`src/rtl/mdu_hi_lo_if.sv`:
```
// Decode-side connection to the HI/LO multiply/divide unit.
// Handshake: decode drives start with op/a/b; the unit accepts only in IDLE. After accept it ignores
// start until it returns to IDLE. ready pulses once with hi/lo/div_zero valid, and stall_out holds
// fetch from accept until ready.
interface mdu_hi_lo_if #(parameter int WIDTH = 16);
  logic             start;
  logic [1:0]       op;
  logic [WIDTH-1:0] a;
  logic [WIDTH-1:0] b;
  logic [WIDTH-1:0] hi;
  logic [WIDTH-1:0] lo;
  logic             busy;
  logic             ready;
  logic             stall_out;
  logic             div_zero;
  logic [2:0]       state_dbg;

  modport master (
    output start, op, a, b,
    input  hi, lo, busy, ready, stall_out, div_zero, state_dbg
  );

  modport slave (
    input  start, op, a, b,
    output hi, lo, busy, ready, stall_out, div_zero, state_dbg
  );
endinterface

```
`src/rtl/mdu_hi_lo.sv`:
```
// Iterative mult/multu/div/divu unit producing HI/LO for the 16-bit MIPS core.
// Magnitudes are iterated one bit per cycle; signs are applied in a single FIX step.
module mdu_hi_lo #(
  parameter int WIDTH = 16
) (
  input  logic         clock,
  input  logic         reset_n,
  mdu_hi_lo_if.slave   bus
);
  localparam int CW = $clog2(WIDTH);

  typedef enum logic [2:0] {
    S_IDLE = 3'd0,
    S_MUL  = 3'd1,
    S_DIV  = 3'd2,
    S_FIX  = 3'd3,
    S_DONE = 3'd4
  } state_t;

  state_t               state, state_nx;
  logic                 is_div_q, neg_res, neg_rem, dz_q;
  logic [2*WIDTH-1:0]   acc;
  logic [WIDTH-1:0]     opnd;
  logic [CW-1:0]        cnt;
  logic [WIDTH-1:0]     hi_q, lo_q;
  logic                 div_zero_q;

  logic                 accept, is_div, a_neg, b_neg, b_zero, last_iter;
  logic [WIDTH-1:0]     a_abs, b_abs;
  logic [WIDTH:0]       mul_sum, rem_sh;
  logic [WIDTH+1:0]     trial;
  logic [2*WIDTH-1:0]   prod_fix;
  logic [WIDTH-1:0]     quo_fix, rem_fix;

  assign accept    = (state == S_IDLE) && bus.start;
  assign is_div    = bus.op[1];
  assign a_neg     = ~bus.op[0] & bus.a[WIDTH-1];
  assign b_neg     = ~bus.op[0] & bus.b[WIDTH-1];
  assign b_zero    = (bus.b == '0);
  assign a_abs     = a_neg ? ('0 - bus.a) : bus.a;
  assign b_abs     = b_neg ? ('0 - bus.b) : bus.b;
  assign last_iter = (cnt == CW'(WIDTH - 1));

  // Multiply: multiplier sits in acc low half and shifts out as the product shifts in.
  assign mul_sum  = {1'b0, acc[2*WIDTH-1:WIDTH]} + (acc[0] ? {1'b0, opnd} : '0);
  // Divide: remainder:quotient shifted left; one extra bit keeps the shifted remainder exact.
  assign rem_sh   = {acc[2*WIDTH-1:WIDTH], acc[WIDTH-1]};
  assign trial    = {1'b0, rem_sh} - {2'b00, opnd};
  assign prod_fix = neg_res ? ('0 - acc) : acc;
  assign quo_fix  = neg_res ? ('0 - acc[WIDTH-1:0]) : acc[WIDTH-1:0];
  assign rem_fix  = neg_rem ? ('0 - acc[2*WIDTH-1:WIDTH]) : acc[2*WIDTH-1:WIDTH];

  always_ff @(posedge clock or negedge reset_n) begin
    if (!reset_n) state <= S_IDLE;
    else          state <= state_nx;
  end

  always_comb begin
    state_nx = state;
    case (state)
      S_IDLE: if (accept) state_nx = (is_div && b_zero) ? S_FIX : (is_div ? S_DIV : S_MUL);
      S_MUL:  if (last_iter) state_nx = S_FIX;
      S_DIV:  if (last_iter) state_nx = S_FIX;
      S_FIX:  state_nx = S_DONE;
      S_DONE: state_nx = S_IDLE;
      default: state_nx = S_IDLE;
    endcase
  end

  always_comb begin
    bus.busy      = (state == S_MUL) || (state == S_DIV) || (state == S_FIX);
    bus.ready     = (state == S_DONE);
    bus.stall_out = bus.busy || (bus.start && (state == S_IDLE));
    bus.state_dbg = state;
    bus.hi        = hi_q;
    bus.lo        = lo_q;
    bus.div_zero  = div_zero_q;
  end

  always_ff @(posedge clock or negedge reset_n) begin
    if (!reset_n) begin
      is_div_q   <= 1'b0;
      neg_res    <= 1'b0;
      neg_rem    <= 1'b0;
      dz_q       <= 1'b0;
      acc        <= '0;
      opnd       <= '0;
      cnt        <= '0;
      hi_q       <= '0;
      lo_q       <= '0;
      div_zero_q <= 1'b0;
    end else begin
      case (state)
        S_IDLE: if (accept) begin
          is_div_q   <= is_div;
          neg_res    <= a_neg ^ b_neg;
          neg_rem    <= a_neg;
          dz_q       <= is_div && b_zero;
          cnt        <= '0;
          div_zero_q <= 1'b0;
          if (is_div && b_zero) begin
            acc  <= {bus.a, {WIDTH{1'b0}}};
            opnd <= '0;
          end else if (is_div) begin
            acc  <= {{WIDTH{1'b0}}, a_abs};
            opnd <= b_abs;
          end else begin
            acc  <= {{WIDTH{1'b0}}, b_abs};
            opnd <= a_abs;
          end
        end
        S_MUL: begin
          acc <= {mul_sum, acc[WIDTH-1:1]};
          cnt <= cnt + CW'(1);
        end
        S_DIV: begin
          if (!trial[WIDTH+1]) acc <= {trial[WIDTH-1:0], acc[WIDTH-2:0], 1'b1};
          else                 acc <= {rem_sh[WIDTH-1:0], acc[WIDTH-2:0], 1'b0};
          cnt <= cnt + CW'(1);
        end
        S_FIX: begin
          // Divide-by-zero passes the raw dividend to HI and saturates LO.
          if (dz_q) begin
            hi_q       <= acc[2*WIDTH-1:WIDTH];
            lo_q       <= '1;
            div_zero_q <= 1'b1;
          end else if (is_div_q) begin
            hi_q <= rem_fix;
            lo_q <= quo_fix;
          end else begin
            hi_q <= prod_fix[2*WIDTH-1:WIDTH];
            lo_q <= prod_fix[WIDTH-1:0];
          end
        end
        default: ;
      endcase
    end
  end
endmodule

```
`src/flat_wrapper.sv`:
```
// flat-port wrapper written by rule: the top's interface ports become plain ports
module mdu_hi_lo_flat 
#(
  parameter int WIDTH = 16
)
  (clock, reset_n, bus_start, bus_op, bus_a, bus_b, bus_hi, bus_lo, bus_busy, bus_ready, bus_stall_out, bus_div_zero, bus_state_dbg);
  mdu_hi_lo_if #(.WIDTH(WIDTH)) bus_i ();
  input  logic clock;
  input  logic reset_n;
  input wire logic [$bits(bus_i.start)-1:0] bus_start;
  input wire logic [$bits(bus_i.op)-1:0] bus_op;
  input wire logic [$bits(bus_i.a)-1:0] bus_a;
  input wire logic [$bits(bus_i.b)-1:0] bus_b;
  output wire logic [$bits(bus_i.hi)-1:0] bus_hi;
  output wire logic [$bits(bus_i.lo)-1:0] bus_lo;
  output wire logic [$bits(bus_i.busy)-1:0] bus_busy;
  output wire logic [$bits(bus_i.ready)-1:0] bus_ready;
  output wire logic [$bits(bus_i.stall_out)-1:0] bus_stall_out;
  output wire logic [$bits(bus_i.div_zero)-1:0] bus_div_zero;
  output wire logic [$bits(bus_i.state_dbg)-1:0] bus_state_dbg;
  assign bus_i.start = bus_start;
  assign bus_i.op = bus_op;
  assign bus_i.a = bus_a;
  assign bus_i.b = bus_b;
  assign bus_hi = bus_i.hi;
  assign bus_lo = bus_i.lo;
  assign bus_busy = bus_i.busy;
  assign bus_ready = bus_i.ready;
  assign bus_stall_out = bus_i.stall_out;
  assign bus_div_zero = bus_i.div_zero;
  assign bus_state_dbg = bus_i.state_dbg;
  mdu_hi_lo #(.WIDTH(WIDTH)) u_core (.clock(clock), .reset_n(reset_n), .bus(bus_i));
endmodule
```
`config.mk`:
```
export PLATFORM = ihp-sg13g2
export DESIGN_NAME = mdu_hi_lo_flat
export DESIGN_NICKNAME = d
export VERILOG_FILES = /design/src/rtl/mdu_hi_lo_if.sv /design/src/rtl/mdu_hi_lo.sv /design/src/flat_wrapper.sv
export SDC_FILE = /design/constraint.sdc
export NUM_CORES = 1
export LEC_CHECK = 0
export ABC_AREA = 0
export BUFFER_PORTS_ARGS = -buffer_cell sg13g2_buf_2
export CORE_MARGIN = 17
export CORE_UTILIZATION = 56
export CTS_CLUSTER_SIZE = 7
export DETAILED_ROUTE_END_ITERATION = 16
export PLACE_DENSITY = 0.79
export SLEW_MARGIN = 20
export SYNTH_ARGS = -nofsm -noshare
export SYNTH_HDL_FRONTEND = slang
export SYNTH_SLANG_ARGS = --single-unit
```
`constraint.sdc`:
```
create_clock -name clock -period 2.5 [get_ports clock]
set_clock_uncertainty 0.1 [all_clocks]
set_input_delay 0.75 -clock clock [delete_from_list [all_inputs] [get_ports clock]]
set_output_delay 0.75 -clock clock [all_outputs]
set_load 0.01 [all_outputs]
```
==> impl_metrics.csv, run 1 <==
group,metric,value,unit
status,outcome,"complete, but fails checks",
status,violations,"fanout limit",
worst_setup_path,cp-end-kind,"flip-flop",
detailed_routing,wl_per_cell,27.1,µm
clocking,cts_buffers,17,
floorplanning,core,24600,µm²
detailed_routing,firstDrtPassIters,5,
logic_synthesis,ys_seq_area_share,31.6,%
layout,drive_above_1_share,8.89,%
power,powerDensity,639,nW/µm²
place,post-place-cells,1206,
worst_setup_path,r2r-start,"u_core.acc[3]",
clocking,root_buffer,"buf_8",
global_route,grt-ovfl-total,0,
global_route,antenna_found_initial,0,
detailed_routing,num_vias,8363,
clocking,cts.htree.levels,4,
global_route,grt_max_degree,17,
logic_synthesis,synth.distinct_cells,34,
worst_setup_path,critPathMaxFanout,8,
layout,diodes,0,
logic_synthesis,netlist_instances,1106,
floorplanning,io_pins,76,
power,p_sw_share,39.7,%
timing,tightest_slew,0.400,ns
detailed_routing,routed_via_density,6.76,
layout,synthToLayoutAreaGrowth,12.0,%
min_path,hp-start,"u_core.bus.hi[4]",
timing,final_max_slew_viol_count,0,
detailed_routing,drt-metal2-wl,16000,µm
timing,slew_headroom,84.1,%
worst_setup_path,arrival,2.50,ns
layout,fin_cells,1237,
timing,drv_fanout,1,
global_route,track_usage,12.0,%
detailed_routing,drt_iter0_markers,756,
place,post-dp-hpwl,26800,µm
flow_run,drv_cap,0,
layout,final_cell_mix,"buf_1 (134), o21ai_1 (133), nand2_1 (131)",
worst_setup_path,crit_type,"reg -> reg",
logic_synthesis,syn_nets,1143,
detailed_routing,wl_metal4,2550,µm
layout,layout.nets,1272,
floorplanning,start_util,57.9,%
power,seqPwrFrac,34.3,%
detailed_routing,wl_metal3,14800,µm
detailed_routing,highest_layer,"Metal5",
global_route,grt_first_pass_wirelength,52200,µm
timing,final-setup-viol-count,0,
clocking,cts_tree,"built",
power,power_frac_clock,13.9,%
floorplanning,tap_cells,0,
logic_synthesis,netlist_area,14200,µm²
floorplanning,die_y,193,µm
timing,min_period,2.42,ns
timing,fmax,413,MHz
logic_synthesis,ys_ff_latch,92,
place,port_buffers,75,
timing,finalHoldViolCount,0,
worst_setup_path,crit_path_start_kind,"flip-flop",
floorplanning,die_x,193,µm
timing,fin_crit_sh,97.0,%
worst_setup_path,crit_required,2.58,ns
power,ir_drop,14.9,mV
power,p_sw,4.05,mW
clocking,cts_hold_buf,0,
floorplanning,rows,41,
clocking,clk_pin_slew,0.03,ns
clocking,cts_sinks,92,
power,combinationalPowerShare,51.8,%
min_path,min_path_type,"reg -> reg",
power,internal-power,6.15,mW
detailed_routing,totalWireLength,33500,µm
power,p_leak,626,nW
layout,final_util,64.8,%
clocking,cts_buffer_depth,2,
layout,final_common_cell,"buf_1",
logic_synthesis,postSynthAreaPerCell,12.9,µm²
floorplanning,die_area,37400,µm²
logic_synthesis,ys_warn_count,1,
worst_setup_path,startpoint,"u_core.acc[3]",
detailed_routing,drcViolationCount,0,
layout,fill_cells,1296,
clocking,insertion_delay,0.30,ns
place,gp_congestion,0.560,
global_route,grt_pass1_vias,7903,
detailed_routing,final_antenna_net_count,0,
-- final timing paths --
kind                                      to  slack [ns]  cells past startpoint
max in group asynchronous     u_core.opnd[5]        1.12                      3
hold / removal              u_core.bus.hi[4]        0.18                      2
setup reg to reg           u_core.bus.hi[15]        0.08                     13
hold reg to reg             u_core.bus.hi[4]        0.18                      2
min in group asynchronous     u_core.acc[19]        0.63                      1
setup / recovery           u_core.bus.hi[15]        0.08                     13
-- state kept, by name, indices dropped and copies added (netlist names) --
register	flops
u_core.acc	32
u_core.bus.div_zero	1
u_core.bus.hi	16
u_core.bus.lo	16
u_core.bus.state_dbg	3
u_core.cnt	4
u_core.dz_q	1
u_core.is_div_q	1
u_core.neg_rem	1
u_core.neg_res	1
u_core.opnd	16
-- power groups by stage --
stage	combinational [mW]	sequential [mW]	clock, mW
CTS	5.15	3.49	1.44
detailed placement	5.08	3.50	0
finish	5.28	3.50	1.42
global placement	4.97	3.49	0
floorplan	3.98	3.25	0
global route	5.80	3.57	1.49
-- through the flow --
stage               cell area [µm²]  setup slack [ns]  TNS (ns)  hold slack (ns)  power [mW]
floorplan                     14300           -0.0277   -0.0673            0.184        7.22
global placement              15100            0.0247         0            0.172        8.46
finish                        16000            0.0759         0            0.180        10.2
CTS                           15900            0.0494         0            0.185        10.1
detailed placement            15100           -0.0697    -0.459            0.177        8.59
global route                  16000           -0.0831    -0.171            0.200        10.9
-- timing repair --
action / CTS / global route
setup endpoints to repair: 0 / 16
hold endpoints to repair: 0 / 0
resized for setup: 0 / 1
setup buffers: 0 / 10
-- synthesized netlist by cell type, drive strengths merged --
cell | number | area (µm²)
nand4 | 8 | 87.1
dfrbpq | 92 | 4510
or4 | 8 | 116
nand3b | 6 | 76.2
or2 | 16 | 145
nand3 | 19 | 172
nor2 | 94 | 686
nor3 | 39 | 368
nand2b | 26 | 241
inv | 53 | 288
buf | 107 | 813
o21ai | 133 | 1210
and3 | 8 | 102
a22oi | 53 | 575
and2 | 19 | 172
or3 | 8 | 102
xnor2 | 79 | 1150
mux2 | 23 | 417
a21o | 12 | 152
and4 | 3 | 43.5
nor2b | 39 | 354
xor2 | 28 | 406
a21oi | 67 | 613
nor4 | 14 | 196
nand2 | 131 | 951
a221oi | 21 | 305
-- kinds of logic (layout without fill, tap and decap cells) --
kind of cell	Yosys count	after routing	share of synthesized area (%)
compound gates	286	286	20.0
xor+xnor	107	107	10.9
buf+inv	160	291	7.73
flops	92	92	31.6
mux	23	23	2.93
simple gates	438	438	26.8
-- routing by layer --
metal / vias up / track usage [%]
Metal5: - / 0
Metal4: 9 / 1.21
Metal3: 423 / 18.8
Metal2: 3836 / 29.1
Metal1: 4095 / -
-- cell type report --
class                      count  area, µm²  area share (%)
multi-input combinational    854       8650            54.2
sequential                    92       4510            28.2
timing repair buffer         217       1750            10.9
clock buffer                  17        749            4.70
inverter                      53        288            1.81
clock inverter                 4       21.8           0.136
-- critical path, stage by stage (launching register included) --
cell	delay, ns
dfrbpq_1	0.22
or4_1	0.29
nor4_2	0.20
nand4_1	0.22
nor4_2	0.21
nand4_1	0.16
buf_1	0.15
buf_1	0.18
nor3_1	0.16
a21oi_1	0.10
nor2_1	0.07
a21o_1	0.09
xnor2_1	0.10
o21ai_1	0.06
Note: power is estimated with default switching activity, not from simulation.
==> run 2: changes to the inputs <==
- clock period: 2.5 -> 2 ns (I/O delays scaled with it)
==> run 2 against run 1 <==
Compared with the run above:
- the flow finishes with violations (fanout limit, setup timing)
- die area unchanged
- global-route usage up 0.82 points
- total power rose by 34%
- maximum frequency up 6.9%
- largest power group unchanged
- count of clock-buffer cells in the layout is the same
- worst setup slack lost 0.34 ns
- sequential power is 22% higher
- via count rose by 6.2%
- first-iteration DRC count rose by 21%
- register-to-register slack got worse by 0.34 ns
- flip-flop and latch count stayed put
- critical path depth increased by 1
==> impl_metrics.csv, run 2 (same netlist as run 1, synthesis figures left out) <==
group,metric,value,unit
status,outcome,"complete, but fails checks",
status,violations,"fanout limit, setup timing",
global_route,track_usage,12.8,%
timing,timing.setup.tns,-5.13,ns
floorplanning,die_x,193,µm
timing,min_period,2.27,ns
detailed_routing,totalWireLength,36400,µm
min_path,min_path_type,"reg -> reg",
floorplanning,tap_cells,0,
detailed_routing,drt-metal2-wl,17600,µm
place,post-place-cells,1321,
layout,final_util,70.9,%
detailed_routing,highest_layer,"Metal4",
detailed_routing,num_vias,8879,
detailed_routing,final_antenna_net_count,0,
detailed_routing,wl_per_cell,26.5,µm
clocking,clk_pin_slew,0.03,ns
timing,tightest_slew,0.337,ns
flow_run,drv_cap,0,
clocking,root_buffer,"buf_8",
layout,fin_cells,1376,
layout,drive_above_1_share,14.2,%
clocking,cts_tree,"built",
timing,fmax,441,MHz
power,p_leak,567,nW
clocking,cts.htree.levels,4,
layout,register_area,4520,µm²
clocking,insertion_delay,0.30,ns
clocking,cts_hold_buf,0,
layout,diodes,0,
detailed_routing,drcViolationCount,0,
global_route,antenna_found_initial,0,
worst_setup_path,arrival,2.35,ns
detailed_routing,firstDrtPassIters,5,
worst_setup_path,max_stage_delay,0.23,ns
timing,slew_headroom,86.6,%
layout,layout.nets,1411,
power,fin_total_pwr,13.7,mW
power,ir_drop,13.5,mV
worst_setup_path,crit_slowest_cell,"dfrbpq_2",
global_route,grt_first_pass_wirelength,55600,µm
worst_setup_path,rr_worst_depth,14,
worst_setup_path,startpoint,"u_core.acc[16]",
worst_setup_path,cp-end-kind,"flip-flop",
clocking,cts_sinks,92,
layout,largest_reg_flops,32,
worst_setup_path,r2r-start,"u_core.acc[16]",
place,pre_cts_slack,-0.447,ns
global_route,grt-ovfl-total,0,
timing,finalHoldViolCount,0,
clocking,cts_buffers,17,
layout,final_cell_mix,"buf_1 (238), o21ai_1 (133), nand2_1 (126)",
timing,rsz0062_at_grt,"true",
timing,drv_fanout,1,
detailed_routing,wl_metal4,2900,µm
timing,fin_crit_sh,113,%
detailed_routing,wl_metal3,15900,µm
global_route,grt_max_degree,17,
global_route,grt_pass1_vias,8457,
worst_setup_path,path_cells,"nand3_1, buf_2, nand3_1, o21ai_1, a221oi_1, buf_2, a21o_1, a221oi_1, a21oi_2, buf_1, nor3_2, or4_1, a22oi_1, or3_1",
place,gp_congestion,0.558,
floorplanning,core,24600,µm²
layout,multi_input_area,8890,µm²
worst_setup_path,critPathCapture,"u_core.acc[31]",
layout,regMostFlops,"u_core.acc",
clocking,cts_buffer_depth,2,
timing,final-setup-viol-count,41,
layout,fill_cells,1165,
floorplanning,die_y,193,µm
place,port_buffers,75,
worst_setup_path,reg2reg_slack,-0.27,ns
timing,fin_ws,-0.267,ns
timing,final_max_slew_viol_count,0,
detailed_routing,routed_via_density,6.45,
detailed_routing,drt_iter0_markers,915,
worst_setup_path,crit_path_start_kind,"flip-flop",
worst_setup_path,crit_type,"reg -> reg",
layout,synthToLayoutAreaGrowth,22.6,%
worst_setup_path,crit_required,2.08,ns
layout,final_common_cell,"buf_1",
floorplanning,start_util,57.9,%
power,powerDensity,784,nW/µm²
floorplanning,die_area,37400,µm²
floorplanning,rows,41,
place,post-dp-hpwl,27800,µm
worst_setup_path,timing.rr.end,"u_core.acc[31]",
floorplanning,io_pins,76,
worst_setup_path,critPathMaxFanout,8,
==> run 2: layout make-up <==
type / instances / area share, %
clock inverter: 4 / 0.125
timing repair buffer: 356 / 17.1
multi-input combinational: 854 / 50.9
inverter: 53 / 1.67
sequential: 92 / 25.9
clock buffer: 17 / 4.29
==> run 2: report_power, final <==
| group | internal [mW] | switching (mW) |
|---|---|---|
| registers | 3.78 | 0.490 |
| logic | 3.29 | 4.35 |
| clock network | 1.20 | 0.578 |
| total | 8.27 | 5.42 |
==> run 2: stage by stage <==
stage                     hold WS [ns]  area, µm²
after floorplan                  0.184      14300
after global placement           0.171      16100
after detailed placement         0.176      16100
after CTS                        0.184      17200
after global routing             0.197      17500
final                            0.180      17500
==> run 2: repair_timing <==
| action | in CTS | in global routing |
|---|---|---|
| setup buffers | 32 | 16 |
| pin swaps | 41 | 66 |
| gates resized for setup | 23 | 43 |
| setup endpoints to repair | 45 | 44 |
==> run 2: worst max-delay path: cells and delay by family, from the launching register on <==
kind | cells | cell delay (ns)
buf+inv | 3 | 0.32
compound gates | 6 | 0.87
flops | 1 | 0.23
simple gates | 5 | 0.63
==> run 2: worst min path at each step <==
stage / from / depth (start not counted) / slack [ns] / to
final: u_core.bus.hi[0] / 2 / 0.18 / u_core.bus.hi[0]
after global routing: u_core.bus.hi[0] / 2 / 0.20 / u_core.bus.hi[0]
after CTS: u_core.bus.hi[4] / 2 / 0.18 / u_core.bus.hi[4]
after detailed placement: u_core.bus.hi[4] / 2 / 0.18 / u_core.bus.hi[4]
after global placement: u_core.bus.hi[0] / 2 / 0.17 / u_core.bus.hi[0]
after floorplan: u_core.opnd[3] / 2 / 0.18 / u_core.opnd[3]
==> run 2: per-layer routing <==
| metal | up-vias | global-route usage, % |
|---|---|---|
| Metal1 | 4371 | - |
| Metal2 | 4056 | 32.1 |
| Metal3 | 452 | 19.9 |
| Metal4 | 0 | 0.559 |
| Metal5 | - | 0 |
==> run 3: changes to the inputs <==
- CORE_ASPECT_RATIO: unset -> 1.2
- REMOVE_ABC_BUFFERS: unset -> 1
==> run 3 against run 2 <==
Compared with the run above:
- the flow still finishes with violations (fanout limit, setup timing)
- sequential power about the same
- count of clock-buffer cells in the layout unchanged
- maximum frequency down 0.55%
- sequential share of layout area down 0.38 points
- non-clock buffer count up 12
- critical path depth down 1
==> impl_metrics.csv, run 3 (same netlist as run 1, synthesis figures left out) <==
group,metric,value,unit
layout,drive_above_1_share,14.6,%
worst_setup_path,cp_num_buf_inv,2,
timing,tightest_slew,0.486,ns
clocking,cts_buffers,17,
floorplanning,tap_cells,0,
global_route,grt_max_degree,17,
floorplanning,io_pins,76,
status,violations,"fanout limit, setup timing",
layout,synthToLayoutAreaGrowth,24.2,%
detailed_routing,routed_via_density,6.50,
clocking,cts_tree,"built",
min_path,holdPathEnd,"u_core.bus.hi[5]",
worst_setup_path,cp-end-kind,"flip-flop",
detailed_routing,wl_per_cell,26.5,µm
worst_setup_path,crit_path_start_kind,"flip-flop",
status,outcome,"complete, but fails checks",
worst_setup_path,reg2reg_slack,-0.28,ns
clocking,cts_sinks,92,
clocking,root_buffer,"buf_8",
power,p_leak,560,nW
timing,drv_fanout,1,
clocking,insertion_delay,0.31,ns
floorplanning,die_x,180,µm
global_route,antenna_found_initial,0,
timing,fin_crit_sh,114,%
detailed_routing,drt_iter0_markers,753,
clocking,cts_buffer_depth,2,
clocking,cts_hold_buf,0,
layout,final_common_cell,"buf_1",
floorplanning,die_y,209,µm
detailed_routing,final_antenna_net_count,0,
timing,final-setup-viol-count,28,
worst_setup_path,path_cells,"nand2b_2, o21ai_1, o21ai_1, a221oi_1, buf_2, a221oi_1, a221oi_1, nor4_2, or4_1, buf_8, and3_1, xnor2_1, o21ai_1",
power,p_sw_share,39.5,%
worst_setup_path,cp_top_family,"compound AO/OA/AOI/OAI gates",
global_route,grt_pass1_vias,8592,
global_route,grt_first_pass_wirelength,56300,µm
floorplanning,core,24700,µm²
place,gp_congestion,0.555,
power,p_sw,5.43,mW
detailed_routing,firstDrtPassIters,5,
power,internal-power,8.32,mW
timing,slew_headroom,80.6,%
global_route,grt-ovfl-total,0,
place,port_buffers,75,
worst_setup_path,crit_slowest_cell,"or4_1",
worst_setup_path,r2r-start,"u_core.acc[15]",
worst_setup_path,timing.rr.end,"u_core.acc[16]",
flow_run,drv_cap,0,
min_path,min_path_cells,2,
layout,diodes,0,
layout,largest_reg_flops,32,
power,powerDensity,777,nW/µm²
worst_setup_path,max_stage_delay,0.28,ns
power,seqPwrFrac,30.9,%
place,dpl-instance-area,16200,µm²
detailed_routing,drcViolationCount,0,
timing,finalHoldViolCount,0,
place,post-dp-hpwl,28300,µm
layout,layout.nets,1423,
worst_setup_path,crit_type,"reg -> reg",
power,combinationalPowerShare,56.1,%
timing,fmax,439,MHz
layout,regMostFlops,"u_core.acc",
worst_setup_path,arrival,2.36,ns
timing,timing.setup.tns,-4.08,ns
worst_setup_path,startpoint,"u_core.acc[15]",
clocking,cts.htree.levels,4,
timing,fin_ws,-0.280,ns
global_route,track_usage,13.0,%
power,power_frac_clock,13.1,%
layout,design_area,17700,µm²
floorplanning,die_area,37500,µm²
worst_setup_path,rr_worst_depth,13,
power,ir_drop,26.6,mV
worst_setup_path,crit_required,2.08,ns
clocking,clk_pin_slew,0.03,ns
detailed_routing,num_vias,9024,
floorplanning,start_util,57.8,%
layout,final_cell_mix,"buf_1 (239), o21ai_1 (133), nand2_1 (125)",
timing,min_period,2.28,ns
timing,final_max_slew_viol_count,0,
detailed_routing,totalWireLength,36800,µm
floorplanning,rows,45,
min_path,min_path_type,"reg -> reg",
worst_setup_path,critPathMaxFanout,5,
timing,rsz0062_at_grt,"true",
min_path,hp-start,"u_core.bus.hi[5]",
==> run 3: routing by layer <==
layer	GRT usage (%)	routed length (µm)	vias to the layer above
Metal1	-	-	4395
Metal2	33.4	18000	4111
Metal3	19.3	15100	511
Metal4	1.02	3610	7
Metal5	0	49	-
==> run 3: stage by stage <==
| step | utilization (%) | std cells | hold slack (ns) | worst slack, ns | power [mW] |
|---|---|---|---|---|---|
| 2_1_floorplan | - | 999 | 0.184 | -0.901 | 8.70 |
| 3_3_place_gp | 65.6 | 1337 | 0.171 | -0.371 | 11.1 |
| 3_5_place_dp | 65.6 | 1337 | 0.175 | -0.472 | 11.3 |
| 4_1_cts | 70.2 | 1377 | 0.183 | -0.277 | 13.4 |
| 5_1_grt | 71.8 | 1388 | 0.198 | -0.410 | 14.6 |
| 6_report | 71.8 | 1388 | 0.179 | -0.280 | 13.8 |
==> run 3: timing repair <==
item / 4_1_cts / 5_1_grt
endpoints found under the hold margin: 0 / 0
setup buffers: 34 / 20
gates resized for setup: 32 / 49
endpoints found under the setup margin: 50 / 52
pin swaps: 46 / 63
==> run 3: how the worst max path moves through the flow <==
stage | end | cells after the start
floorplan | u_core.acc[26] | 4
global placement | u_core.acc[15] | 13
detailed placement | u_core.acc[17] | 13
CTS | u_core.acc[16] | 13
global route | u_core.acc[16] | 13
finish | u_core.acc[16] | 13
==> run 3: cell type report <==
cell class | instances | area (µm²)
inverter | 53 | 288
sequential | 92 | 4510
timing repair buffer | 368 | 3230
clock inverter | 4 | 21.8
multi-input combinational | 854 | 8900
clock buffer | 17 | 749
fill | 1161 | 6960
==> run 3: worst register-to-register path, stage delays in order (launching register included) <==
cell,delay (ns)
dfrbpq_2,0.19
nand2b_2,0.13
o21ai_1,0.16
o21ai_1,0.12
a221oi_1,0.19
buf_2,0.13
a221oi_1,0.10
a221oi_1,0.26
nor4_2,0.12
or4_1,0.28
buf_8,0.12
and3_1,0.08
xnor2_1,0.09
o21ai_1,0.08
==> run 3: power by group through the flow <==
stage / combinational [mW] / clock, mW / sequential (mW)
2_1_floorplan: 4.22 / 0 / 4.48
3_3_place_gp: 6.92 / 0 / 4.23
3_5_place_dp: 7.09 / 0 / 4.24
4_1_cts: 7.39 / 1.81 / 4.23
5_1_grt: 8.41 / 1.88 / 4.32
6_report: 7.71 / 1.80 / 4.24
